===== src/rtl/i2c_master_arbiter.sv =====
// Round-robin two-port arbiter for one byte-level I2C engine: grant one cycle after a request, command after BUS_FREE_CYC free-bus
// cycles, response one cycle after eng_done. Requesters hold req_valid until rsp_done. I2C_ARB_TIMEOUT_EN enables the engine watchdog.
module i2c_master_arbiter #(
  parameter int BUS_FREE_CYC = 250,
  parameter int TIMEOUT_CYC  = 2_500_000
) (
  input  logic        clk,
  input  logic        reset,
  input  logic [1:0]  req_valid,
  input  logic [1:0]  req_rw,
  input  logic [13:0] req_addr,
  input  logic [15:0] req_wdata,
  output logic [1:0]  gnt,
  output logic [1:0]  rsp_done,
  output logic        rsp_err,
  output logic [7:0]  rsp_rdata,
  input  logic        scl_in,
  input  logic        sda_in,
  output logic        eng_start,
  output logic        eng_rw,
  output logic [6:0]  eng_addr,
  output logic [7:0]  eng_wdata,
  input  logic        eng_done,
  input  logic        eng_ack_err,
  input  logic [7:0]  eng_rdata,
  output logic        eng_abort
);
  localparam int FW = $clog2(BUS_FREE_CYC + 1);
  localparam int TW = $clog2(TIMEOUT_CYC + 1);
`ifdef I2C_ARB_TIMEOUT_EN
  localparam bit WDOG_EN = 1'b1;
`else
  localparam bit WDOG_EN = 1'b0;
`endif

  typedef enum logic [2:0] {IDLE, BUS_WAIT, ISSUE, WAIT_DONE, RESPOND} state_t;

  state_t        state, state_nxt;
  logic [FW-1:0] free_cnt;
  logic [TW-1:0] wd_cnt;
  logic          owner, last_served, pick, bus_free, timeout, res_err;
  logic [1:0]    owner_oh;
  logic [7:0]    res_rdata;

  assign bus_free = scl_in & sda_in;
  // On a tie the port that was not served last wins.
  assign pick     = (req_valid == 2'b11) ? ~last_served : req_valid[1];
  assign owner_oh = {owner, ~owner};
  assign timeout  = WDOG_EN && (state == WAIT_DONE) && !eng_done &&
                    (wd_cnt == TW'(TIMEOUT_CYC - 1));

  always_comb begin
    state_nxt = state;
    gnt       = 2'b00;
    rsp_done  = 2'b00;
    rsp_err   = 1'b0;
    rsp_rdata = 8'h00;
    eng_start = 1'b0;
    eng_abort = 1'b0;
    case (state)
      IDLE: if (|req_valid) state_nxt = BUS_WAIT;
      BUS_WAIT: begin
        gnt = owner_oh;
        if (bus_free && free_cnt == FW'(BUS_FREE_CYC - 1)) state_nxt = ISSUE;
      end
      ISSUE: begin
        gnt       = owner_oh;
        eng_start = 1'b1;
        state_nxt = WAIT_DONE;
      end
      WAIT_DONE: begin
        gnt       = owner_oh;
        eng_abort = timeout;
        if (eng_done || timeout) state_nxt = RESPOND;
      end
      RESPOND: begin
        gnt       = owner_oh;
        rsp_done  = owner_oh;
        rsp_err   = res_err;
        rsp_rdata = res_rdata;
        state_nxt = IDLE;
      end
      default: state_nxt = IDLE;
    endcase
  end

  always_ff @(posedge clk) begin
    if (reset) begin
      state       <= IDLE;
      free_cnt    <= '0;
      owner       <= 1'b0;
      last_served <= 1'b1;
      eng_rw      <= 1'b0;
      eng_addr    <= 7'h00;
      eng_wdata   <= 8'h00;
      res_err     <= 1'b0;
      res_rdata   <= 8'h00;
    end else begin
      state <= state_nxt;
      case (state)
        IDLE: if (|req_valid) begin
          owner     <= pick;
          eng_rw    <= req_rw[pick];
          eng_addr  <= pick ? req_addr[13:7] : req_addr[6:0];
          eng_wdata <= pick ? req_wdata[15:8] : req_wdata[7:0];
          free_cnt  <= '0;
        end
        BUS_WAIT: begin
          if (!bus_free) free_cnt <= '0;
          else if (free_cnt != FW'(BUS_FREE_CYC)) free_cnt <= free_cnt + FW'(1);
        end
        WAIT_DONE: begin
          // A completion in the same cycle as the timeout takes priority.
          if (eng_done) begin
            res_err   <= eng_ack_err;
            res_rdata <= (eng_rw && !eng_ack_err) ? eng_rdata : 8'h00;
          end else if (timeout) begin
            res_err   <= 1'b1;
            res_rdata <= 8'h00;
          end
        end
        RESPOND: last_served <= owner;
        default: ;
      endcase
    end
  end

  always_ff @(posedge clk) begin
    if (reset || state != WAIT_DONE) wd_cnt <= '0;
    else if (WDOG_EN && wd_cnt != TW'(TIMEOUT_CYC)) wd_cnt <= wd_cnt + TW'(1);
  end
endmodule


===== config.mk =====
export PLATFORM = asap7
export DESIGN_NAME = i2c_master_arbiter
export DESIGN_NICKNAME = d
export VERILOG_FILES = /design/src/rtl/i2c_master_arbiter.sv
export SDC_FILE = /design/constraint.sdc
export NUM_CORES = 1
export LEC_CHECK = 0
export ABC_AREA = 1
export BUFFER_PORTS_ARGS = -buffer_cell BUFx2_ASAP7_75t_R
export CORE_UTILIZATION = 30
export CORNER = WC
export DETAILED_ROUTE_END_ITERATION = 12
export PLACE_DENSITY = 0.54
export SLEW_MARGIN = 20
export SYNTH_ARGS = -nofsm -noshare
export SYNTH_HDL_FRONTEND = slang
export SYNTH_SLANG_ARGS = --single-unit

===== constraint.sdc =====
# times in ps, capacitances in fF
create_clock -name clk -period 820 [get_ports clk]
set_input_delay 164 -clock clk [delete_from_list [all_inputs] [get_ports clk]]
set_output_delay 164 -clock clk [all_outputs]
set_load 5 [all_outputs]

==> flow_summary.toml, run 1 <==
[yosys]
synth-seq-area-share_pct = 32.8
ys_ff_latch = 38
syn-num-nets = 329
syn_inst = 281
netlist_area_um2 = 33.8
yosysWarnings = 1
avgSynthCellArea_um2 = 0.120
ys_types = 28

[grt]
grt_pass1_vias = 2422
grt_pass1_wl_um = 1100
grt_max_degree = 25
grt_overflow_total = 0
track_usage_pct = 5.31

[pwr]
leakage_nw = 486
powerDensity_mw_per_mm2 = 2900
p_int_mw = 0.0751
p_sw_share_pct = 36.6
p_comb_share_pct = 39.0
finalPower_mw = 0.119
p_seq_share_pct = 44.5
ir_worst_vdd_mv = 1.05
power.switching_mw = 0.0437
power_frac_clock_pct = 16.6

[timing]
final.min_clock_period_ps = 631
rsz0062_at_grt = "no"
slew_viol_final = 0
tightestPinTransition_ps = 230
holdWs_ps = 96.9
clock-skew-final_ps = 6.99
relSlewSlack_pct = 28.2
setup-violations-final = 0
fmax_mhz = 1580
post-route-period-util_pct = 77.0
fin_setup_tns_ps = 0
hold_viol = 0

[clocking]
cts_resized = 0
cts_setup_buffers = 0
cts_made_buffers = 5
cts_hold_buffers = 0
htreeDepth = 2
clockBufferDepth = 2
clock_latency_ps = 77
cts.sinks = 38
clkTransAtPathRegs_ps = 51
cts-root-buf = "BUFx2"
cts_tree = "done"

[final_layout]
drive_above_1_share_pct = 38.7
final_common_cell = "BUFx2"
fin_util_pct = 36.9
mostFrequentLayoutCells = "BUFx2, DFFHQNx1, INVx1"
final_nets = 400
design_area_um2 = 41.1
area_growth_pct = 21.5
n_antenna_cell = 0

[placed_design]
dp_hpwl_um = 539
port_buffers = 77
dpl_cell_area_um2 = 40.6
place.gp.congestion = 0.535

[worst_setup_path]
cp_max_fo = 10
r2r_slack_ps = 414
critPathRequiredTime_ps = 656
worstPathArrival_ps = 467
end_kind = "primary output"
crit_type = "flip-flop to primary output"
start_kind = "flip-flop"

[detailed_routing]
num_vias = 2468
wire_per_inst_um = 1.59
routed_via_density = 5.75
drt-initial-drc-count = 32
wl_um = 681
drc = 0
drt-pass1-iter-count = 4
drtAntennaViolNets = 0

[min_path]
hp-class = "flip-flop to flip-flop"

[floorplanning]
rows = 39
ios = 79
die_w_um = 12.6
die_h_um = 12.6
initial_core_util_pct = 30.3
die-area_um2 = 159
core_region_area_um2 = 111

[outcome]
status = "finished clean"

[run]
max_cap_viol_count = 0
[cell usage after synthesis]
master / count / area, µm²
INVx4: 1 / 0.0875
NOR2x2: 2 / 0.292
BUFx6f: 2 / 0.292
NAND2x1: 23 / 2.01
AOI21x1: 29 / 3.38
NOR2x1: 26 / 2.27
BUFx3: 1 / 0.0875
AND2x2: 11 / 0.962
AOI211x1: 1 / 0.175
OAI21x1: 28 / 3.27
BUFx2: 10 / 0.729
AND2x4: 1 / 0.146
INVx2: 5 / 0.292
DFFHQNx1: 38 / 11.1
XOR2x2: 1 / 0.160
OR4x1: 1 / 0.102
OR3x1: 1 / 0.0875
AND3x4: 2 / 0.408
NOR3x1: 1 / 0.160
NAND2x2: 3 / 0.437
INVx1: 33 / 1.44
TIELOx1: 1 / 0.0437
AO21x1: 26 / 2.27
AND3x1: 4 / 0.350
OA21x2: 17 / 1.74
AND3x2: 8 / 0.816
NAND3x1: 3 / 0.481
OA211x2: 2 / 0.233
[power groups by stage]
stage / Sequential [mW] / Combinational, mW / Clock, mW
after floorplan: 0.0540 / 0.0391 / 0
after global placement: 0.0550 / 0.0469 / 0
after detailed placement: 0.0550 / 0.0469 / 0
after CTS: 0.0531 / 0.0470 / 0.0202
after global routing: 0.0534 / 0.0492 / 0.0215
final: 0.0530 / 0.0465 / 0.0198
[per-stage QoR]
| stage | std cells | setup slack, ps |
|---|---|---|
| 2_1_floorplan | 281 | 317 |
| 3_3_place_gp | 423 | 274 |
| 3_5_place_dp | 423 | 271 |
| 4_1_cts | 429 | 183 |
| 5_1_grt | 429 | 162 |
| 6_report | 429 | 189 |
[layer usage]
metal  part of all wire (%)  vias to the layer above  routed length (µm)  track usage [%]
M7                        0                        -                   0                0
M6                        0                        0                   0                0
M5                      3.7                        0                  25             1.61
M4                      9.5                       42                  65             2.86
M3                       43                      127                 296             9.66
M2                       43                     1244                 294             12.0
M1                        -                     1055                   -                -
[worst max-delay path, stage by stage, from the launching register on]
cell      delay (ps)
DFFHQNx1         118
INVx1             46
AND3x4            52
INVx2             36
OA211x2           74
NOR2x1            17
BUFx2             43
[path summary, 6_finish.rpt]
check,startpoint,endpoint,cells after the start
worst min-delay path,eng_wdata[3]$_SDFFE_PP0P_,eng_wdata[3]$_SDFFE_PP0P_,2
worst max register to register,last_served$_SDFFE_PP1P_,eng_addr[5]$_SDFFE_PP0P_,4
worst max-delay path,state[2]$_SDFFE_PP0P_,gnt[1],6
worst min register to register,eng_wdata[3]$_SDFFE_PP0P_,eng_wdata[3]$_SDFFE_PP0P_,2
[flip-flops by register name (all words and copies together), names as in the netlist]
| signal | cells |
|---|---|
| eng_wdata | 8 |
| free_cnt | 8 |
| res_rdata | 8 |
| eng_addr | 7 |
| state | 3 |
| eng_rw | 1 |
| last_served | 1 |
| owner | 1 |
| res_err | 1 |
[layout make-up]
class | instances | area, µm²
flip-flops and latches | 38 | 11.1
tie cells | 1 | 0.0437
clock buffers | 6 | 0.481
repair buffers | 77 | 5.61
fillers | 614 | 70.4
inverters | 39 | 1.82
multi-input cells | 190 | 19.8
well taps | 78 | 2.27
[cells by family (layout without fill, tap and decap cells)]
| group | after synthesis | in the layout | synth area share, % |
|---|---|---|---|
| AOI/OAI and AO/OA | 103 | 103 | 32.7 |
| and+or+nand+nor | 86 | 86 | 25.2 |
| other | 1 | 1 | 0.129 |
| xor gates and xnor gates | 1 | 1 | 0.474 |
| DFF | 38 | 38 | 32.8 |
| buffers and inverters | 52 | 122 | 8.67 |
No activity file was read; power rests on OpenSTA's default activity.
==> run 2, diff against run 1 <==
Clock period 820 ps to 610 ps, I/O delays scaled along.
==> run 2 against run 1 <==
  * Global-route usage rose by 0.12 points
  * Clock skew rose by 0.24 ps
  * Critical path depth down 1
  * Utilization is 0.51 points higher
  * Highest routed layer unchanged
==> flow_summary.toml, run 2 (synthesis results as in run 1) <==
[grt]
grt_max_degree = 24
grt_overflow_total = 0
track_usage_pct = 5.43
grt_pass1_wl_um = 1140
grt_pass1_vias = 2511

[worst_setup_path]
start_kind = "flip-flop"
crit_type = "flip-flop to primary output"
critPathRequiredTime_ps = 488
cp_max_fo = 10
r2r_slack_ps = 188
critPathLaunch = "state[1]$_SDFFE_PP0P_"
worstPathArrival_ps = 464
reg2reg_depth = 7
crit_end = "gnt[1]"
end_kind = "primary output"
timing.rr.end = "state[0]$_SDFFE_PP0P_"
regToRegStartpoint = "state[1]$_SDFFE_PP0P_"

[final_layout]
n_antenna_cell = 0
mostFrequentLayoutCells = "BUFx2, DFFHQNx1, INVx1"
final_nets = 404
drive_above_1_share_pct = 39.8
area_growth_pct = 23.2
nFillCells = 567
final_common_cell = "BUFx2"
final_cells = 435
reg_top3 = "eng_wdata (8), free_cnt (8), res_rdata (8)"

[timing]
post-route-period-util_pct = 96.1
fmax_mhz = 1710
clock-skew-final_ps = 7.23
slew_viol_final = 0
setup-violations-final = 0
final.min_clock_period_ps = 586
hold_viol = 0
tightestPinTransition_ps = 220
relSlewSlack_pct = 31.3
holdWs_ps = 66.1

[detailed_routing]
wl_um = 693
drt-initial-drc-count = 43
drc = 0
wire_per_inst_um = 1.59
routed_via_density = 5.79
drt-pass1-iter-count = 2
num_vias = 2520
drtAntennaViolNets = 0

[min_path]
hold_start = "req_addr[6]"
hp-class = "input pin to flip-flop"

[floorplanning]
ios = 79
die_h_um = 12.6
die-area_um2 = 159
rows = 39
core_region_area_um2 = 111
die_w_um = 12.6
initial_core_util_pct = 30.3

[pwr]
p_comb_share_pct = 37.2
p_sw_share_pct = 35.7
powerDensity_mw_per_mm2 = 4040
p_seq_share_pct = 42.4
leakage_nw = 496
power.switching_mw = 0.0600
p_int_mw = 0.108
power_frac_clock_pct = 20.4
ir_worst_vdd_mv = 1.35

[placed_design]
dpl.cell_count = 425
dp_hpwl_um = 540
place.gp.congestion = 0.526
port_buffers = 77

[clocking]
clockBufferDepth = 2
cts-root-buf = "BUFx2"
cts.sinks = 38
cts_resized = 0
cts_tree = "done"
htreeDepth = 2
cts_hold_buffers = 0
clock_latency_ps = 80
cts_made_buffers = 5
clkTransAtPathRegs_ps = 55

[run]
max_cap_viol_count = 0

[outcome]
status = "finished clean"
## run 2: changes by cell type in the layout (fill, tap and decap cells not counted), sizes merged
| cell | change |
|---|---|
| BUF | +6 |
## run 2: worst min path at each step
| stage | to | slack [ps] | cells past startpoint |
|---|---|---|---|
| after floorplan | eng_addr[5]$_SDFFE_PP0P_ | 95 | 2 |
| after global placement | eng_wdata[3]$_SDFFE_PP0P_ | 97 | 2 |
| after detailed placement | eng_addr[5]$_SDFFE_PP0P_ | 98 | 2 |
| after CTS | eng_addr[6]$_SDFFE_PP0P_ | 65 | 3 |
| after global routing | eng_wdata[5]$_SDFFE_PP0P_ | 59 | 3 |
| final | eng_addr[6]$_SDFFE_PP0P_ | 66 | 3 |
## run 2: critical path, stage by stage, from the launching register on
cell	delay [ps]
DFFHQNx1	139
AND3x4	77
INVx2	45
OA211x2	60
NOR2x1	17
BUFx2	45
## run 2: power by group through the flow
stage | logic (mW) | registers [mW] | clock network, mW
final | 0.0626 | 0.0713 | 0.0344
after CTS | 0.0633 | 0.0713 | 0.0353
after detailed placement | 0.0632 | 0.0738 | 0
after global routing | 0.0665 | 0.0717 | 0.0373
after floorplan | 0.0524 | 0.0725 | 0
after global placement | 0.0633 | 0.0738 | 0
## run 2: repair_timing
item,CTS,global route
setup endpoints to repair,0,2
endpoints found under the hold margin,0,0
setup buffers,0,2
## run 2: final cells by class
| type | count | area (µm²) | area share, % |
|---|---|---|---|
| inverters | 39 | 1.82 | 4.38 |
| flip-flops and latches | 38 | 11.1 | 26.6 |
| repair buffers | 81 | 5.90 | 14.2 |
| tie cells | 1 | 0.0437 | 0.105 |
| multi-input cells | 190 | 19.8 | 47.4 |
| well taps | 78 | 2.27 | 5.46 |
| clock buffers | 8 | 0.758 | 1.82 |
## run 2: stage by stage
| stage | instance area (µm²) | setup slack, ps | TNS, ps | total power [mW] | util, % |
|---|---|---|---|---|---|
| global placement | 40.7 | 119 | 0 | 0.137 | 36.6 |
| finish | 41.6 | 23.6 | 0 | 0.168 | 37.4 |
| global route | 41.6 | -0.740 | -0.967 | 0.176 | 37.4 |
| floorplan | 33.8 | 149 | 0 | 0.125 | - |
| detailed placement | 40.7 | 112 | 0 | 0.137 | 36.6 |
| CTS | 41.5 | 14.6 | 0 | 0.170 | 37.2 |
## run 2: per-layer routing
| metal | part of all wire [%] | wire (µm) | GRT usage [%] |
|---|---|---|---|
| M3 | 45 | 311 | 9.96 |
| M5 | 3.0 | 21 | 1.38 |
| M6 | 0 | 0 | 0 |
| M7 | 0 | 0 | 0 |
| M4 | 9.5 | 66 | 2.98 |
| M2 | 42 | 294 | 12.4 |
==> run 3, diff against run 2 <==
Settings changed: ABC_AREA 1 to default.
==> run 3 against run 2 <==
  * Design area decreased by 4.4%
  * Sequential power increased by 1%
  * Critical path depth decreased by 1
  * Register-to-register slack improved by 18 ps
  * Sequential share of layout area increased by 1.2 points
  * Flip-flop and latch count unchanged
  * Clock power increased by 53%
  * Critical endpoint is now rsp_rdata[3]
  * Highest routed layer unchanged
==> flow_summary.toml, run 3 <==
[timing]
clock-skew-final_ps = 5.68
hold_viol = 0
slew_viol_final = 0
tightestPinTransition_ps = 197
fin_setup_tns_ps = 0
rsz0062_at_grt = "no"
relSlewSlack_pct = 38.4
final.min_clock_period_ps = 533
holdWs_ps = 84.8
fmax_mhz = 1880
post-route-period-util_pct = 87.3
fin_ws_ps = 77.3
setup-violations-final = 0

[placed_design]
dp_hpwl_um = 525
dpl_cell_area_um2 = 38.3
dp_slack_ps = 153
port_buffers = 77
place.gp.congestion = 0.509

[worst_setup_path]
worstPathArrival_ps = 411
path_cells = "NAND2x2 > OR2x2 > NOR2x1 > BUFx2"
critical-path-top-delay-family = "simple AND/OR/NAND/NOR gates"
reg2reg_depth = 3
crit_buf_inv = 1
cp_max_fo = 10
worst-path-stages = 4
cp_slowest_cell = "DFFHQNx1"
slowest_delay_ps = 135
end_kind = "primary output"
crit_type = "flip-flop to primary output"
critPathRequiredTime_ps = 488
start_kind = "flip-flop"

[floorplanning]
die_w_um = 12.8
rows = 39
die_h_um = 12.8
ios = 79
die-area_um2 = 164
initial_core_util_pct = 30.9
core_region_area_um2 = 113

[final_layout]
multiInputGateArea_um2 = 17.5
final_nets = 382
n_antenna_cell = 0
regArea_um2 = 11.1
design_area_um2 = 39.8
final_common_cell = "BUFx2"
mostFrequentLayoutCells = "BUFx2, DFFHQNx1, OA211x2"
nFillCells = 576
drive_above_1_share_pct = 46.9
reg_top3 = "eng_wdata (8), free_cnt (8), res_rdata (8)"
area_growth_pct = 13.9

[clocking]
clock_latency_ps = 82
clockBufferDepth = 2
cts_tree = "done"
cts_resized = 0
cts_hold_buffers = 0
clkTransAtPathRegs_ps = 37
htreeDepth = 2
cts.sinks = 38
cts-root-buf = "BUFx4"
cts_made_buffers = 5
cts_setup_buffers = 0

[yosys]
synth_ff_type = "DFFHQNx1"
ys_top_cells_by_count = "DFFHQNx1, OA211x2, INVx1"
synth-seq-area-share_pct = 31.7
yosysWarnings = 1
syn-num-nets = 334
synthMostInstantiatedCell = "DFFHQNx1"
netlist_area_um2 = 34.9
syn_inst = 286
synth_top_cell_by_area = "DFFHQNx1"
avgSynthCellArea_um2 = 0.122
synth.top_cell.area_share_pct = 31.7
yosys-top-cells-area = "DFFHQNx1, OA211x2, BUFx6f, AO21x1, NAND2x1"
ys_ff_latch = 38
ys_types = 32
async_flop_share_pct = 0

[grt]
grt_pass1_vias = 2529
grt_pass1_wl_um = 1160
grt_overflow_total = 0
track_usage_pct = 5.35
grt_max_degree = 34

[pwr]
ir_worst_vdd_mv = 1.30
finalPower_mw = 0.178
leakage_nw = 478
powerDensity_mw_per_mm2 = 4470

[detailed_routing]
num_vias = 2547
wire_per_inst_um = 1.76
drt-pass1-iter-count = 2
drtAntennaViolNets = 0
routed_via_density = 6.17
drc = 0
drt-initial-drc-count = 84
wl_um = 727

[run]
max_cap_viol_count = 0

[min_path]
whs_path_depth = 1
hp-class = "flip-flop to flip-flop"

[outcome]
status = "finished clean"
==> run 3: cell types whose count changed after synthesis, sizes merged, moves of 4 or more <==
cell / change
OA211: +34
BUF: +27
OAI21: -24
AOI21: -18
OR4: +14
NOR2: -12
OR2: +11
AND3: -9
OA21: -8
AND2: -6
AO21: -5
NAND2: -4
OR3: +4
==> run 3: per-stage QoR <==
stage                     utilization (%)  std cells
after floorplan                         -        286
final                                35.2        413
after global routing                 35.2        413
after CTS                            35.0        411
after detailed placement             33.8        403
after global placement               33.8        403
==> run 3: logic make-up after synthesis <==
| logic type | count (synthesis) | share of synthesized area, % |
|---|---|---|
| buf+inv | 76 | 18.0 |
| flops | 38 | 31.7 |
| simple gates | 86 | 23.3 |
| compound gates | 85 | 26.9 |
| other cells | 1 | 0.125 |
==> run 3: worst paths after layout <==
check,start,endpoint,slack (ps)
worst min register to register,free_cnt[6]$_SDFFE_PP0P_,free_cnt[6]$_SDFFE_PP0P_,85
worst max register to register,last_served$_SDFFE_PP1P_,eng_addr[5]$_SDFFE_PP0P_,205
worst min-delay path,free_cnt[6]$_SDFFE_PP0P_,free_cnt[6]$_SDFFE_PP0P_,85
worst max-delay path,state[1]$_SDFFE_PP0P_,rsp_rdata[3],77
==> run 3: per-layer routing <==
metal	up-vias	global-route usage, %	wire length (µm)
M7	-	0	0
M6	0	0	0
M5	0	1.43	24
M4	32	2.62	76
M3	138	9.96	315
M2	1324	12.3	311
M1	1053	-	-
==> run 3: power by group <==
group          internal, mW  switching (mW)
clock network        0.0321          0.0205
logic                0.0234          0.0294
registers            0.0665         0.00543
==> run 3: area by class of cell <==
type / count / share of cell area (%)
multi-input combinational: 171 / 44.0
sequential: 38 / 27.8
timing repair buffer: 81 / 15.1
tap: 78 / 5.72
inverter: 36 / 3.99
clock buffer: 8 / 3.19
tie: 1 / 0.110
==> run 3: worst reg2reg max path, stage by stage (launching register included) <==
cell and delay [ps]:
DFFHQNx1 156, OAI21x1 130, AO21x1 59, OA211x2 40
